<file path="src/rtl/switch_debouncer_pkg.sv">
`default_nettype none
// ============================================================================
// Module  : switch_debouncer_pkg
// Purpose : Shared types and helpers for the switch debouncer slice.
//           Holds the qualifier FSM state encoding and the width helper
//           for the qualify counter.
// Ports   : none (package)
// Revision: 1.0 - initial release
// ============================================================================
package switch_debouncer_pkg;

  // Qualifier FSM states.
  typedef enum logic [1:0] {
    LOW       = 2'd0,
    WAIT_HIGH = 2'd1,
    HIGH      = 2'd2,
    WAIT_LOW  = 2'd3
  } state_t;

  // Width of the qualify counter. It must hold values 0..stable_cycles-1.
  // The result is never allowed below 1 bit.
  function automatic int cnt_width(input int stable_cycles);
    int w;
    w = $clog2(stable_cycles);
    return (w < 1) ? 1 : w;
  endfunction

endpackage : switch_debouncer_pkg
`default_nettype wire

</file>
<file path="src/rtl/switch_debouncer_if.sv">
`default_nettype none
// ============================================================================
// Module  : switch_debouncer_if
// Purpose : Bundles the raw switch input and the conditioned outputs of the
//           debouncer.
// Ports   : switch_raw  - raw bouncy switch level (into the debouncer)
//           switch      - debounced level (out of the debouncer)
//           rise / fall - one-cycle accepted-edge pulses
//           busy        - candidate transition under qualification
//           press_count - wrapping count of accepted rises
//           master modport: the environment side (drives switch_raw)
//           slave  modport: the debouncer side (drives everything else)
// Revision: 1.0 - initial release
// ============================================================================
interface switch_debouncer_if #(
  parameter int COUNT_W = 8
);

  logic               switch_raw;
  logic               switch;
  logic               rise;
  logic               fall;
  logic               busy;
  logic [COUNT_W-1:0] press_count;

  modport master (
    output switch_raw,
    input  switch,
    input  rise,
    input  fall,
    input  busy,
    input  press_count
  );

  modport slave (
    input  switch_raw,
    output switch,
    output rise,
    output fall,
    output busy,
    output press_count
  );

endinterface : switch_debouncer_if
`default_nettype wire

</file>
<file path="src/rtl/switch_debouncer_sync.sv">
`default_nettype none
// ============================================================================
// Module  : switch_debouncer_sync (module name: switch_sync)
// Purpose : Multi-flop synchroniser that brings the asynchronous switch level
//           into the clk domain. All flops reset synchronously to
//           RESET_LEVEL.
// Ports   : clk - clock
//           rst - synchronous active-high reset
//           d   - asynchronous input level
//           q   - synchronised level (last stage of the chain)
// Revision: 1.0 - initial release
// ============================================================================
module switch_sync #(
  parameter int   SYNC_STAGES = 2,
  parameter logic RESET_LEVEL = 1'b0
) (
  input  wire logic clk,
  input  wire logic rst,
  input  wire logic d,
  output logic      q
);

  import switch_debouncer_pkg::*;

  logic [SYNC_STAGES-1:0] r_chain;

  // Stage 0 samples the raw level. Each later stage takes the previous one.
  always_ff @(posedge clk) begin
    if (rst) begin
      r_chain <= {SYNC_STAGES{RESET_LEVEL}};
    end else begin
      r_chain <= {r_chain[SYNC_STAGES-2:0], d};
    end
  end

  assign q = r_chain[SYNC_STAGES-1];

endmodule : switch_sync
`default_nettype wire

</file>
<file path="src/rtl/switch_debouncer.sv">
`default_nettype none
// ============================================================================
// Module  : switch_debouncer
// Purpose : Turns a raw, bouncy switch level into a clean synchronous level.
//           The block also produces one-cycle rise/fall pulses, a busy flag
//           and a wrapping press counter. A new level is accepted only after
//           STABLE_CYCLES consecutive identical synchronised samples.
// Ports   : clk - clock, rising edge active
//           rst - synchronous active-high reset
//           bus - switch_debouncer_if.slave (switch_raw in; switch, rise,
//                 fall, busy, press_count out; all outputs registered)
// Revision: 1.0 - initial release
// ============================================================================
module switch_debouncer #(
  parameter int   SYNC_STAGES   = 2,
  parameter int   STABLE_CYCLES = 4,
  parameter int   COUNT_W       = 8,
  parameter logic RESET_LEVEL   = 1'b0
) (
  input  wire logic          clk,
  input  wire logic          rst,
  switch_debouncer_if.slave  bus
);

  import switch_debouncer_pkg::*;

  localparam int               CNT_W         = cnt_width(STABLE_CYCLES);
  localparam logic [CNT_W-1:0] C_CNT_ONE     = CNT_W'(1);
  localparam logic [CNT_W-1:0] C_CNT_LAST    = CNT_W'(STABLE_CYCLES - 1);
  localparam state_t           C_RESET_STATE = RESET_LEVEL ? HIGH : LOW;

  logic               w_sync;

  state_t             r_state;
  state_t             w_state_nxt;
  logic [CNT_W-1:0]   r_cnt;
  logic [CNT_W-1:0]   w_cnt_nxt;
  logic               r_switch;
  logic               w_switch_nxt;
  logic               r_rise;
  logic               w_rise_nxt;
  logic               r_fall;
  logic               w_fall_nxt;
  logic               r_busy;
  logic               w_busy_nxt;
  logic [COUNT_W-1:0] r_press_count;
  logic [COUNT_W-1:0] w_press_count_nxt;

  switch_sync #(
    .SYNC_STAGES (SYNC_STAGES),
    .RESET_LEVEL (RESET_LEVEL)
  ) u_sync (
    .clk (clk),
    .rst (rst),
    .d   (bus.switch_raw),
    .q   (w_sync)
  );

  // State register plus the registered copies of every output.
  always_ff @(posedge clk) begin
    if (rst) begin
      r_state       <= C_RESET_STATE;
      r_cnt         <= '0;
      r_switch      <= RESET_LEVEL;
      r_rise        <= 1'b0;
      r_fall        <= 1'b0;
      r_busy        <= 1'b0;
      r_press_count <= '0;
    end else begin
      r_state       <= w_state_nxt;
      r_cnt         <= w_cnt_nxt;
      r_switch      <= w_switch_nxt;
      r_rise        <= w_rise_nxt;
      r_fall        <= w_fall_nxt;
      r_busy        <= w_busy_nxt;
      r_press_count <= w_press_count_nxt;
    end
  end

  // Next-state logic. The WAIT states count matching samples. The first
  // sample is taken when leaving the stable state, so the accept happens
  // on the STABLE_CYCLES-th consecutive matching sample. Any mismatch sends
  // the FSM back to the stable state and discards the partial count.
  always_comb begin
    w_state_nxt       = r_state;
    w_cnt_nxt         = r_cnt;
    w_switch_nxt      = r_switch;
    w_rise_nxt        = 1'b0;
    w_fall_nxt        = 1'b0;
    w_press_count_nxt = r_press_count;

    case (r_state)
      LOW: begin
        w_switch_nxt = 1'b0;
        if (w_sync) begin
          w_state_nxt = WAIT_HIGH;
          w_cnt_nxt   = C_CNT_ONE;
        end else begin
          w_cnt_nxt   = '0;
        end
      end

      WAIT_HIGH: begin
        if (!w_sync) begin
          w_state_nxt = LOW;
          w_cnt_nxt   = '0;
        end else if (r_cnt == C_CNT_LAST) begin
          w_state_nxt       = HIGH;
          w_cnt_nxt         = '0;
          w_switch_nxt      = 1'b1;
          w_rise_nxt        = 1'b1;
          w_press_count_nxt = r_press_count + COUNT_W'(1);
        end else begin
          w_cnt_nxt   = r_cnt + C_CNT_ONE;
        end
      end

      HIGH: begin
        w_switch_nxt = 1'b1;
        if (!w_sync) begin
          w_state_nxt = WAIT_LOW;
          w_cnt_nxt   = C_CNT_ONE;
        end else begin
          w_cnt_nxt   = '0;
        end
      end

      WAIT_LOW: begin
        if (w_sync) begin
          w_state_nxt = HIGH;
          w_cnt_nxt   = '0;
        end else if (r_cnt == C_CNT_LAST) begin
          w_state_nxt  = LOW;
          w_cnt_nxt    = '0;
          w_switch_nxt = 1'b0;
          w_fall_nxt   = 1'b1;
        end else begin
          w_cnt_nxt    = r_cnt + C_CNT_ONE;
        end
      end

      default: begin
        w_state_nxt = C_RESET_STATE;
        w_cnt_nxt   = '0;
      end
    endcase

    // busy is registered, so it follows the state being entered.
    w_busy_nxt = (w_state_nxt == WAIT_HIGH) || (w_state_nxt == WAIT_LOW);
  end

  assign bus.switch      = r_switch;
  assign bus.rise        = r_rise;
  assign bus.fall        = r_fall;
  assign bus.busy        = r_busy;
  assign bus.press_count = r_press_count;

endmodule : switch_debouncer
`default_nettype wire

</file>
<file path="src/flat_wrapper.sv">
// flat-port wrapper written by rule: the top's interface ports become plain ports
module switch_debouncer_flat import switch_debouncer_pkg::*;
#(
  parameter int   SYNC_STAGES   = 2,
  parameter int   STABLE_CYCLES = 4,
  parameter int   COUNT_W       = 8,
  parameter logic RESET_LEVEL   = 1'b0
)
  (clk, rst, bus_switch_raw, bus_switch, bus_rise, bus_fall, bus_busy, bus_press_count);
  switch_debouncer_if #(.COUNT_W(COUNT_W)) bus_i ();
  input  wire logic clk;
  input  wire logic rst;
  input wire logic [$bits(bus_i.switch_raw)-1:0] bus_switch_raw;
  output wire logic [$bits(bus_i.switch)-1:0] bus_switch;
  output wire logic [$bits(bus_i.rise)-1:0] bus_rise;
  output wire logic [$bits(bus_i.fall)-1:0] bus_fall;
  output wire logic [$bits(bus_i.busy)-1:0] bus_busy;
  output wire logic [$bits(bus_i.press_count)-1:0] bus_press_count;
  assign bus_i.switch_raw = bus_switch_raw;
  assign bus_switch = bus_i.switch;
  assign bus_rise = bus_i.rise;
  assign bus_fall = bus_i.fall;
  assign bus_busy = bus_i.busy;
  assign bus_press_count = bus_i.press_count;
  switch_debouncer #(.SYNC_STAGES(SYNC_STAGES), .STABLE_CYCLES(STABLE_CYCLES), .COUNT_W(COUNT_W), .RESET_LEVEL(RESET_LEVEL)) u_core (.clk(clk), .rst(rst), .bus(bus_i));
endmodule
</file>
<file path="config.mk">
export PLATFORM = ihp-sg13g2
export DESIGN_NAME = switch_debouncer_flat
export DESIGN_NICKNAME = d
export VERILOG_FILES = /design/src/rtl/switch_debouncer_pkg.sv /design/src/rtl/switch_debouncer_if.sv /design/src/rtl/switch_debouncer_sync.sv /design/src/rtl/switch_debouncer.sv /design/src/flat_wrapper.sv
export SDC_FILE = /design/constraint.sdc
export NUM_CORES = 1
export LEC_CHECK = 0
export BUFFER_PORTS_ARGS = -buffer_cell sg13g2_buf_2
export CORE_AREA = 20 20 83 86
export DETAILED_ROUTE_END_ITERATION = 6
export DIE_AREA = 0 0 103 106
export GPL_TIMING_DRIVEN = 1
export PLACE_DENSITY = 0.64
export SYNTH_ARGS = -nofsm -noshare
export SYNTH_HDL_FRONTEND = slang
export SYNTH_SLANG_ARGS = --single-unit
</file>
<file path="constraint.sdc">
create_clock -name clk -period 1.9 [get_ports clk]
set_clock_uncertainty 0.2 [all_clocks]
set_input_delay 0.475 -clock clk [delete_from_list [all_inputs] [get_ports clk]]
set_output_delay 0.475 -clock clk [all_outputs]
set_load 0.03 [all_outputs]
</file>
## Word level (Yosys, flattened, before mapping)

Index checks and enable logic that the tools add are counted.

- Input bits: 3
- Register bits: 18
- Output and inout bits: 12
- Word-level logic and storage cells: 48

- Add/subtract/negate cells: 2
- Multiplexer cells: 19
- Equality and inequality tests: 10
- Bitwise operators: 3
- Reductions and logical operators: 6

Operator list:

| operator | number |
|---|---|
| $mux W2 | 9 |
| $pmux W2 S4 | 2 |
| $add A8 B1 Y8 const B | 1 |
| $eq A2 B2 Y1 const B | 4 |
| $mux W1 | 7 |
| $reduce_or A3 Y1 | 2 |
| $eq A2 B1 Y1 const B | 2 |
| $ne A2 B1 Y1 const B | 2 |
| $ne A2 B2 Y1 const B | 2 |
| $pmux W1 S4 | 1 |
| $reduce_and A4 Y1 | 1 |
| $not A1 Y1 | 3 |
| $reduce_and A3 Y1 | 1 |
| $add A2 B1 Y2 const B | 1 |
| $logic_not A2 Y1 | 1 |
| $logic_or A1 B1 Y1 | 1 |

## Longest topological paths before layout

Gate-level depths: netlist (run 1).

- Depth in word-level cells: 6
- Gate-level depth with buffers: 5
- Mapped depth without buffers: 4

## Modules after synthesis

From an unflattened synthesis (run 1), not the netlist that was laid out.

- Cells, all modules: 73
- Area total of the unflattened synthesis: 1398.9 um^2

By module, submodules not included:

| module | instances | cells each | area an instance (um^2) | sequential area each (um^2) |
|---|---|---|---|---|
| switch_debouncer | 1 | 68 | 1275.5 | 734.8 |
| switch_sync | 1 | 5 | 123.4 | 98.0 |

## Worst setup path after synthesis (run 1)

Ideal clock, no wire load.

- Kind: register to register
- From: register u_core.bus.busy (netlist name)
- To: register u_core.r_press_count[5], in the netlist u_core.bus.press_count[5]
- Library setup time: 124 ps
- Data required time: 1576 ps
- Period minus slack after synthesis: 1219 ps
- Path buffers: 0
- Cell stages (with the launch flop): 5
- Arrival time: 895 ps
- Path slack: 681 ps
- Path through: dfrbpq_1 > nand4_1 > nor4_1 > xnor2_1 > nor2_1

RTL lines:

| item | line | text |
|---|---|---|
| to (signal assigned) | switch_debouncer.sv:76 | `r_press_count <= w_press_count_nxt;` |
| to (decl) | switch_debouncer.sv:46 | `logic [COUNT_W-1:0] r_press_count;` |

## Final worst setup path (run 1)

- From: register u_core.r_busy, in the netlist u_core.bus.busy
- To: output port bus_busy

RTL lines:

| item | line | text |
|---|---|---|
| from (decl) | switch_debouncer.sv:44 | `logic r_busy;` |
| from (signal assigned) | switch_debouncer.sv:75 | `r_busy <= w_busy_nxt;` |
| to (decl) | flat_wrapper.sv:17 | `output wire logic [$bits(bus_i.busy)-1:0] bus_busy;` |

No word-level cell between the ends.

==> results of run 1 <==
[flip-flops by register name (all words and copies together) (netlist names)]
name / flops
u_core.u_sync.r_chain: 2
u_core.r_cnt: 2
u_core.bus.press_count: 8
u_core.bus.fall: 1
u_core.bus.rise: 1
u_core.r_state: 1
u_core.bus.busy: 1
u_core.bus.switch: 1
[layer usage]
| metal | wire length, um | track usage [%] | up-vias |
|---|---|---|---|
| Metal1 | - | - | 318 |
| Metal2 | 1020 | 7.45 | 260 |
| Metal3 | 1100 | 5.30 | 14 |
| Metal4 | 59 | 0 | 0 |
| Metal5 | 0 | 0 | - |
[cell families after synthesis]
logic type	share of synthesized area, %
buffers and inverters	1.97
xor gates and xnor gates	9.45
and+or+nand+nor	23.5
muxes	1.31
other	0.525
AOI/OAI and AO/OA	3.02
DFF	60.2
[through the flow]
step / instance area, um^2 / hold slack (ns) / instances
after floorplan: 1500 / 0.0464 / 88
after detailed placement: 1630 / 0.0515 / 103
after global placement: 1630 / 0.0532 / 103
after CTS: 1690 / 0.0644 / 111
after global routing: 1690 / 0.0628 / 111
final: 1690 / 0.0653 / 111
[cell usage in the layout, fill, tap and decap left out]
| master | synthesis | final |
|---|---|---|
| nor2_1 | 9 | 9 |
| inv_1 | 2 | 5 |
| and3_1 | 2 | 2 |
| o21ai_1 | 1 | 1 |
| nand2_1 | 3 | 3 |
| mux2_1 | 1 | 1 |
| buf_2 | 1 | 19 |
| nand3_1 | 3 | 3 |
| nand2b_1 | 3 | 3 |
| a221oi_1 | 1 | 1 |
| dfrbpq_1 | 17 | 17 |
| nand4_1 | 2 | 2 |
| buf_1 | 1 | 3 |
| xnor2_1 | 8 | 8 |
| tiehi | 1 | 17 |
| nor2b_1 | 3 | 3 |
| nor4_1 | 5 | 5 |
| a21oi_1 | 2 | 2 |
| and2_1 | 1 | 1 |
| xor2_1 | 1 | 1 |
| nor3_1 | 5 | 5 |
[path summary, 6_finish.rpt]
path / to
max reg2reg: u_core.bus.press_count[5]
min: u_core.u_sync.r_chain[1]
max: bus_busy
min reg2reg: u_core.u_sync.r_chain[1]
[power by group through the flow]
| stage | sequential, W | clock, W | combinational (W) |
|---|---|---|---|
| 5_1_grt | 0.000485 | 0.000160 | 0.0000154 |
| 3_3_place_gp | 0.000494 | 0 | 0.0000131 |
| 4_1_cts | 0.000485 | 0.000146 | 0.0000131 |
| 6_report | 0.000486 | 0.000140 | 0.0000135 |
| 2_1_floorplan | 0.000494 | 0 | 0.00000824 |
| 3_5_place_dp | 0.000494 | 0 | 0.0000130 |
[cell type report]
cell class,count,area [um^2]
sequential,17,833
clock inverter,3,16.3
multi-input combinational,50,515
clock buffer,5,45.4
timing repair buffer,17,149
inverter,2,10.9
tie,17,123
fill,239,2080
==> metrics.md, run 1 <==
| Metric | Value |
|---|---|
| Outcome | `finished, final reports clean` |
| CTS tree | `built` |
| Flop pwr share | `between 70% and 80%` |
| DR iter-0 viols | `between 40 and 50` |
| Crit path buffers/inverters | `1` |
| Pre-CTS WS | `0.650 ns` |
| Crit path capture type | `primary output` |
| Setup TNS | `0 ns` |
| Synth top area share | `approximately three fifths` |
| Fraction of the yosys area taken by sequential cells | `around 60%` |
| Net Switching | `around 0.000094 W` |
| Period minus WS final | `~1.3 ns` |
| Fraction of layout cells with a size suffix above 1 | `approximately 17%` |
| Crit path DAT | `approximately 0.61 ns` |
| Root Buffer | `buf_2` |
| Crit path largest cell delay | `between 0.2 and 0.3 ns` |
| Final ANT Viol Nets | `0` |
| Ports | `15` |
| Pwr per Cell Area | `~380 mW/mm^2` |
| GPL Wtd Cong | `~0.49` |
| Fmax achieved | `0.778 GHz` |
| HPWL after DPL | `roughly 1.7 mm` |
| Per-cell routed wire length | `just under 20 um` |
| DRC violations left | `0` |
| Leading post-synthesis cells by cell area | `dfrbpq_1 (60%), xnor2_1 (8.4%), nor2_1 (4.7%)` |
| Area grow syn2layout | `22.4%` |
| CTS Buffer Depth | `2` |
| Gate Count Post-Synth | `between 70 and 80` |
| Crit-path cells | `buf_2` |
| Die area | `roughly 0.011 mm^2` |
| RSZ-0062 raised after global routing | `no` |
| Slew @ Worst Pin | `about 0.25 ns` |
| Final Setup Violations | `0` |
| Die width | `around 100 um` |
| Clock-pin slew on the worst setup and hold paths | `about 0.06 ns` |
| Vias in the first global route | `595` |
| Internal | `between 0.0005 and 0.0006 W` |
| Total power | `0.000639 W` |
| Diodes inserted | `0` |
| Pleak | `around 130 nW` |
| GRT Overall Usage | `slightly above 3%` |
| Num CTS Buffers | `5` |
| Slowest cell on the critical path | `dfrbpq_1` |
| Leading cell types by count after synthesis | `dfrbpq_1 (17), nor2_1 (9), xnor2_1 (8)` |
| H-tree depth | `2` |
| Hold Fails Final Rpt | `0` |
| Hold_sp | `u_core.u_sync.r_chain[0]` |
| Critical Path RT | `~1.2 ns` |
| Hold buffers post-CTS | `0` |
| Synth cell types | `21` |
| Max-slew headroom | `approximately nine tenths` |
| Worst Setup SP | `u_core.bus.busy` |
| Tcrit/Tclk final | `67.6%` |
| Setup bufs post-CTS | `0` |
| Total gr overflow | `0` |
| Reg2Reg Launch Point | `u_core.bus.busy` |
| First-pass GRT wire length | `between 3 and 4 mm` |
| Pins over their fanout limit | `0` |
| Reg2Reg Depth | `4` |
| Initial antenna violation count | `0` |
| Clock share of power | `between 20% and 30%` |
| Core area | `between 0.003 and 0.004 mm^2` |
| Critical Path Source Type | `flop` |
| Switching fraction of total power | `about 15%` |
| Buffers on Ports | `14` |
| Initial DRT Pass Iterations | `4` |
| Synth Warn # | `1` |
| Total length of routed wires | `approximately 2.2 mm` |
| Hold/Removal Path Class | `flop to flop` |
| Largest net degree at the start of global routing | `9` |
| Delay-heaviest family, CP | `flip-flops` |
| Hold Crit Depth | `1` |
| Max-slew violations | `0` |
| Die H | `around 110 um` |
| R2R Setup Slk | `0.62 ns` |
| DR vias | `a little under 600` |
| Top-count cell post-synth | `dfrbpq_1` |
| Post-layout nets | `approximately 110` |
| Post-CTS Resized | `0` |
| Mapped Avg Cell Area | `between 15 and 20 um^2` |
| # rows | `16` |
| CTS sink cnt | `17` |
| Clock latency at the later pin of the worst-skew pair | `about 0.19 ns` |
| Comb pwr share | `under 10%` |
| Mapped Area | `between 0.001 and 0.0015 mm^2` |
| Final core occ | `between 40% and 50%` |
| Post-synthesis register bit count | `17` |
| Maximum vdd drop | `a little under 2000 uV` |
| Worst path depth | `1` |
| WS Path Type | `flop to primary output` |
| Post-synth top flop | `dfrbpq_1` |
| Worst Path Max Fanout | `8` |
| Final Worst Setup Slack | `between 0.6 and 0.7 ns` |
| # Taps | `0` |
| Area leader, netlist | `dfrbpq_1` |
| Initial Util | `36.6%` |
| Max-Cap Viols | `0` |
| Vias per cell | `about 5.3` |
No activity file was read; power rests on OpenSTA's default activity.
==> run 2: changes to the inputs <==
==> constraint.sdc (replaced) <==
create_clock -name clk -period 1.2 [get_ports clk]
set_clock_uncertainty 0.2 [all_clocks]
set_input_delay 0.3 -clock clk [delete_from_list [all_inputs] [get_ports clk]]
set_output_delay 0.3 -clock clk [all_outputs]
set_load 0.03 [all_outputs]
==> run 2 against run 1 <==
Net effect: sequential power grew 58%; final area rose by 6.9%; clock power is 54% higher; register-to-register slack lost 0.53 ns; worst hold slack got worse by 0.0063 ns; flip-flop and latch count unchanged; count of clock-buffer cells in the layout unchanged; first-iteration DRC count down 12%; final cell count grew 9.9%; critical endpoint unchanged.
==> metrics.md, run 2 (synthesized netlist as in run 1, its figures left out) <==
| Metric | Value |
|---|---|
| Max-slew headroom | `92.1% (+1.9 points)` |
| Final ANT Viol Nets | `0 (unchanged)` |
| Diodes inserted | `0 (unchanged)` |
| Per-cell routed wire length | `18.5 um (-5.5%)` |
| # rows | `16 (unchanged)` |
| Max FFs per register | `8 (unchanged)` |
| HPWL after DPL | `1.75 mm (+5.5%)` |
| Initial DRT Pass Iterations | `4 (unchanged)` |
| Hold Fails Final Rpt | `0 (unchanged)` |
| Routed length on Metal4 | `80 um (+36%)` |
| R2R Setup Slk | `0.09 ns (-0.53 ns)` |
| RSZ-0062 raised after global routing | `no` |
| Worst Path Max Fanout | `5 (-3)` |
| WS Path Type | `flop to primary output` |
| Reg2Reg Depth | `4 (unchanged)` |
| WHS | `0.0590 ns (-0.00627 ns)` |
| Pwr per Cell Area | `558 mW/mm^2 (+48%)` |
| Final Setup Violations | `0 (unchanged)` |
| Die width | `103 um (unchanged)` |
| GPL Wtd Cong | `0.485 (-0.59%)` |
| Footprint of the multi-input gates | `533 um^2 (+3.5%)` |
| Flop pwr share | `76.1% (about the same)` |
| CTS sink cnt | `17 (unchanged)` |
| First-pass GRT wire length | `3.69 mm (+6.2%)` |
| Seq. cell area | `835 um^2 (+0.22%)` |
| Max-Cap Viols | `0 (unchanged)` |
| Metal3 WL | `1.04 mm (-5.4%)` |
| Post-layout nets | `124 (+9.7%)` |
| Total length of routed wires | `2.26 mm (+3.9%)` |
| Crit-path cells | `buf_2 > buf_4` |
| Largest net degree at the start of global routing | `9 (unchanged)` |
| Critical Path RT | `0.70 ns (-0.52 ns)` |
| CTS tree | `built` |
| Internal | `0.000866 W (+59%)` |
| Hold/Removal Path Class | `primary input to flop` |
| Core area | `0.00377 mm^2 (unchanged)` |
| Net Switching | `0.000144 W (+53%)` |
| Metal2 WL | `1.14 mm (+12%)` |
| Fill cells | `228 (-4.6%)` |
| Hold_sp | `rst` |
| Max-slew violations | `0 (unchanged)` |
| Hold Crit Depth | `2 (+1)` |
| Fmax achieved | `~0.9 GHz` |
| DRC violations left | `0 (unchanged)` |
| Clock latency at the later pin of the worst-skew pair | `0.19 ns (about the same)` |
| Pleak | `129 nW (-2.9%)` |
| Die H | `106 um (unchanged)` |
| Hold path endpoint | `u_core.r_state[1]` |
| Period minus WS final | `1.12 ns` |
| Initial antenna violation count | `0 (unchanged)` |
| GRT Overall Usage | `3.28% (+0.17 points)` |
| Final Worst Setup Slack | `0.0824 ns (-0.533 ns)` |
| Delay-heaviest family, CP | `buffers and inverters` |
| Buffers on Ports | `14 (unchanged)` |
| Switching fraction of total power | `14.2% (-0.44 points)` |
| Maximum vdd drop | `4490 uV (+130%)` |
| Crit path largest cell delay | `0.21 ns (-0.05 ns)` |
| Commonest non-fill, non-tap cell in the layout | `buf_2` |
| Most frequent cells in the layout | `buf_2 (20), tiehi (17), dfrbpq_1 (16)` |
| Outcome | `finished, final reports clean` |
| Reg2Reg Launch Point | `u_core.r_cnt[0]` |
| Slowest cell on the critical path | `dfrbpq_2` |
| Comb pwr share | `2.6% (+0.5 points)` |
| Initial Util | `36.6% (unchanged)` |
| DR top layer | `Metal4` |
| Pins over their fanout limit | `0 (unchanged)` |
| CTS Buffer Depth | `2 (unchanged)` |
| Tcrit/Tclk final | `93.1%` |
| Area grow syn2layout | `30.8%` |
| Setup TNS | `0 ns (unchanged)` |
| Pre-CTS WS | `0.0118 ns (-0.638 ns)` |
| Fraction of layout cells with a size suffix above 1 | `21.3% (+4.2 points)` |
| Slew @ Worst Pin | `0.197 ns (-0.0487 ns)` |
| Num CTS Buffers | `5 (unchanged)` |
| Total gr overflow | `0 (unchanged)` |
| H-tree depth | `2 (unchanged)` |
| DR iter-0 viols | `43 (-12%)` |
| Critical Path Source Type | `flop` |
| Crit path capture type | `primary output` |
| Root Buffer | `buf_2` |
| Vias in the first global route | `623 (+4.7%)` |
| DR vias | `610 (+3.0%)` |
| Die area | `0.0109 mm^2 (unchanged)` |
| Ports | `15 (unchanged)` |
| Vias per cell | `5.00 (-6.2%)` |
| Crit path DAT | `0.62 ns (about the same)` |
| Clock share of power | `21.3% (-0.6 points)` |
| # Taps | `0 (unchanged)` |
| Final core occ | `47.9% (+3.1 points)` |
| Clock-pin slew on the worst setup and hold paths | `0.05 ns (about the same)` |
| Worst reg2reg path endpoint | `u_core.r_state[1]` |
| Crit path buffers/inverters | `2 (+1)` |
-- run 2: changes by cell type in the layout (fill, tap and decap cells not counted) --
cell | before | now
buf_4 | 0 | 2
nor2_2 | 0 | 1
buf_2 | 19 | 20
dfrbpq_1 | 17 | 16
nand2_2 | 0 | 1
nor4_2 | 0 | 1
nor4_1 | 5 | 4
buf_1 | 3 | 11
nor2_1 | 9 | 8
nand2_1 | 3 | 2
dfrbpq_2 | 0 | 1
-- run 2: metal layers --
metal | global-route usage (%) | vias to the layer above
Metal1 | - | 342
Metal2 | 7.49 | 254
Metal3 | 5.86 | 14
Metal4 | 0 | 0
Metal5 | 0 | -
-- run 2: per-stage QoR --
stage                     power (W)  instance area [um^2]  std cells
after floorplan            0.000795                  1500         88
after global placement     0.000805                  1710        113
after detailed placement   0.000805                  1710        113
after CTS                   0.00102                  1780        121
after global routing        0.00105                  1810        122
final                       0.00101                  1810        122
-- run 2: how the worst max path moves through the flow --
stage                                    from                         to  depth (start not counted)
floorplan           u_core.bus.press_count[0]  u_core.bus.press_count[5]                          4
global placement    u_core.bus.press_count[2]  u_core.bus.press_count[7]                          4
detailed placement  u_core.bus.press_count[2]  u_core.bus.press_count[7]                          4
CTS                           u_core.bus.busy  u_core.bus.press_count[5]                          4
global route        u_core.bus.press_count[2]  u_core.bus.press_count[5]                          5
finish                        u_core.bus.busy                   bus_busy                          2
-- run 2: area by class of cell --
| type | instances | share of cell area, % |
|---|---|---|
| tie cells | 17 | 6.82 |
| multi-input cells | 50 | 29.5 |
| repair buffers | 28 | 13.5 |
| clock inverters | 3 | 0.903 |
| inverters | 2 | 0.602 |
| clock buffers | 5 | 2.51 |
| flip-flops and latches | 17 | 46.1 |
-- run 2: power by group through the flow --
stage	registers [W]	logic, W	clock network [W]
final	0.000769	0.0000259	0.000215
after global routing	0.000767	0.0000302	0.000249
after CTS	0.000768	0.0000248	0.000224
after detailed placement	0.000781	0.0000246	0
after global placement	0.000781	0.0000243	0
after floorplan	0.000782	0.0000130	0
-- run 2: what timing repair did --
| action | CTS | global route |
|---|---|---|
| resized for setup | 1 | 4 |
| setup buffers | 0 | 1 |
| pin swaps | 1 | 2 |
| endpoints found under the hold margin | 0 | 0 |
| hold buffers | 0 | 0 |
| setup endpoints to repair | 1 | 7 |
==> run 3: changes to the inputs <==
--- a/config.mk
+++ b/config.mk
@@ -11,6 +11,7 @@
 export DIE_AREA = 0 0 103 106
 export GPL_TIMING_DRIVEN = 1
 export PLACE_DENSITY = 0.64
+export RECOVER_POWER = 100
 export SYNTH_ARGS = -nofsm -noshare
 export SYNTH_HDL_FRONTEND = slang
 export SYNTH_SLANG_ARGS = --single-unit
==> run 3 against run 2 <==
Net effect: final cell count did not move; total power hardly changed; sequential power about the same; combinational power down 2%; register-to-register slack barely moved; final area is 1.9% lower; utilization is 0.91 points lower; die area stayed put; fmax is 0.28% lower; first-iteration DRC count down 21%; clock power barely moved.
==> metrics.md, run 3 (synthesized netlist as in run 1, its figures left out) <==
| Metric | Value |
|---|---|
| Outcome | `finished, final reports clean` |
| Post-layout nets | `124 (unchanged)` |
| Footprint of the multi-input gates | `523 um^2 (-2.0%)` |
| DRC violations left | `0 (unchanged)` |
| Max-Cap Viols | `0 (unchanged)` |
| Pins over their fanout limit | `0 (unchanged)` |
| CTS sink cnt | `17 (unchanged)` |
| GRT Overall Usage | `3.28% (unchanged)` |
| First-pass GRT wire length | `3.69 mm (unchanged)` |
| Clock-pin slew on the worst setup and hold paths | `0.05 ns (about the same)` |
| # Taps | `0 (unchanged)` |
| Maximum vdd drop | `4500 uV (about the same)` |
| Pleak | `130 nW (+0.64%)` |
| Most frequent cells in the layout | `buf_1 (21), tiehi (17), dfrbpq_1 (16)` |
| Pwr per Cell Area | `569 mW/mm^2 (+1.9%)` |
| Tcrit/Tclk final | `93.4% (+0.26 points)` |
| Max-slew violations | `0 (unchanged)` |
| DR vias | `612 (+0.33%)` |
| Final Setup Violations | `0 (unchanged)` |
| DR iter-0 viols | `34 (-21%)` |
| CTS tree | `built` |
| Reg2Reg Depth | `4 (unchanged)` |
| Area grow syn2layout | `28.3%` |
| Fraction of layout cells with a size suffix above 1 | `12.3% (-9.0 points)` |
| Initial antenna violation count | `0 (unchanged)` |
| WS Path Type | `flop to primary output` |
| CTS Buffer Depth | `2 (unchanged)` |
| Hold_sp | `bus_switch_raw` |
| Hold buffers post-CTS | `0 (unchanged)` |
| Crit path capture type | `primary output` |
| Clock latency at the later pin of the worst-skew pair | `0.19 ns (about the same)` |
| Hold Fails Final Rpt | `0 (unchanged)` |
| Core area | `0.00377 mm^2 (unchanged)` |
| Total length of routed wires | `2.26 mm (+0.27%)` |
| Hold path endpoint | `u_core.u_sync.r_chain[0]` |
| Critical Path RT | `0.70 ns (about the same)` |
| Slew @ Worst Pin | `0.199 ns (+0.00241 ns)` |
| Hold/Removal Path Class | `primary input to flop` |
| R2R Setup Slk | `0.09 ns (about the same)` |
| Critical Path Source Type | `flop` |
| Crit path DAT | `0.62 ns (about the same)` |
| Worst Path Max Fanout | `5 (unchanged)` |
| Initial Util | `36.6% (unchanged)` |
| GPL Wtd Cong | `0.485 (unchanged)` |
| Die width | `103 um (unchanged)` |
| Metal2 Resource Use GR | `7.49% (unchanged)` |
| Hold Crit Depth | `2 (unchanged)` |
| Seq. cell area | `835 um^2 (unchanged)` |
| Max FFs per register | `8 (unchanged)` |
| Diodes inserted | `0 (unchanged)` |
| Setup TNS | `0 ns (unchanged)` |
| Die H | `106 um (unchanged)` |
| Num CTS Buffers | `5 (unchanged)` |
| Final ANT Viol Nets | `0 (unchanged)` |
| Fmax achieved | `0.892 GHz (-0.28%)` |
| Worst reg2reg path endpoint | `u_core.r_state[1]` |
| Die area | `0.0109 mm^2 (unchanged)` |
| Commonest non-fill, non-tap cell in the layout | `buf_1` |
| Fill cells | `233 (+2.2%)` |
| Grt peak-use layer | `Metal2` |
| H-tree depth | `2 (unchanged)` |
| Grt Metal3 use | `5.86% (unchanged)` |
| Metal4 usage | `0% (unchanged)` |
| Buffers on Ports | `14 (unchanged)` |
| Root Buffer | `buf_2` |
| Total gr overflow | `0 (unchanged)` |
| Max-slew headroom | `92.0% (-0.096 points)` |
| Period minus WS final | `1.12 ns (+0.00317 ns)` |
| HPWL after DPL | `1.75 mm (unchanged)` |
| Reg2Reg Launch Point | `u_core.r_cnt[0]` |
| Initial DRT Pass Iterations | `4 (unchanged)` |
| Ports | `15 (unchanged)` |
| Final core occ | `47.0% (-0.91 points)` |
| Vias in the first global route | `623 (unchanged)` |
| Vias per cell | `5.02 (+0.33%)` |
| # rows | `16 (unchanged)` |
| Largest net degree at the start of global routing | `9 (unchanged)` |
| Per-cell routed wire length | `18.6 um (+0.27%)` |
==> run 3: changes by cell type in the layout (fill, tap and decap cells not counted) <==
| cell | delta |
|---|---|
| buf_4 | -1 |
| nor4_2 | -1 |
| nor4_1 | +1 |
| buf_1 | +10 |
| buf_2 | -9 |
==> run 3: critical path, cell delays in order (launching register included) <==
cell and delay, ns:
dfrbpq_2 0.21, buf_2 0.10, buf_2 0.12
==> run 3: how the worst max path moves through the flow <==
stage	start	endpoint	slack, ns	cells past startpoint
finish	u_core.bus.busy	bus_busy	0.08	2
global route	u_core.bus.press_count[2]	u_core.bus.press_count[7]	-0.02	5
CTS	u_core.bus.busy	u_core.bus.press_count[5]	0.006	4
detailed placement	u_core.bus.press_count[2]	u_core.bus.press_count[7]	0.01	4
global placement	u_core.bus.press_count[2]	u_core.bus.press_count[7]	0.06	4
floorplan	u_core.bus.press_count[0]	u_core.bus.press_count[5]	0.01	4
==> run 3: what timing repair did <==
action                                  in CTS  in global routing
gates resized for setup                      1                  4
pin swaps                                    1                  2
endpoints found under the setup margin       1                  7
cloned                                       0                  0
setup buffers                                0                  1
==> run 3: stage by stage <==
stage | cells | hold slack, ns | total power, W | instance area (um^2) | setup slack, ns
detailed placement | 113 | 0.0489 | 0.000805 | 1710 | 0.0118
floorplan | 88 | 0.0464 | 0.000795 | 1500 | 0.0140
global placement | 113 | 0.0486 | 0.000805 | 1710 | 0.0580
CTS | 121 | 0.0510 | 0.00102 | 1780 | 0.00585
finish | 122 | 0.0595 | 0.00101 | 1770 | 0.0792
global route | 122 | 0.0346 | 0.00105 | 1770 | -0.0156
==> run 3: cell type report <==
| type | instances | area share (%) |
|---|---|---|
| Clock buffer | 5 | 2.56 |
| Clock inverter | 3 | 0.920 |
| Inverter | 2 | 0.613 |
| Multi-Input combinational cell | 50 | 29.4 |
| Sequential cell | 17 | 47.0 |
| Tie cell | 17 | 6.95 |
| Timing Repair Buffer | 28 | 12.5 |
==> run 3: report_power, final <==
| group | total (W) | switching [W] | internal (W) |
|---|---|---|---|
| logic | 0.0000253 | 0.0000174 | 0.00000789 |
| registers | 0.000769 | 0.00000148 | 0.000767 |
| clock network | 0.000215 | 0.000125 | 0.0000901 |
==> run 3: per-layer routing <==
metal	routed length, um	vias to the layer above
Metal1	-	341
Metal2	1170	255
Metal3	1040	14
Metal4	41	2
Metal5	6	-
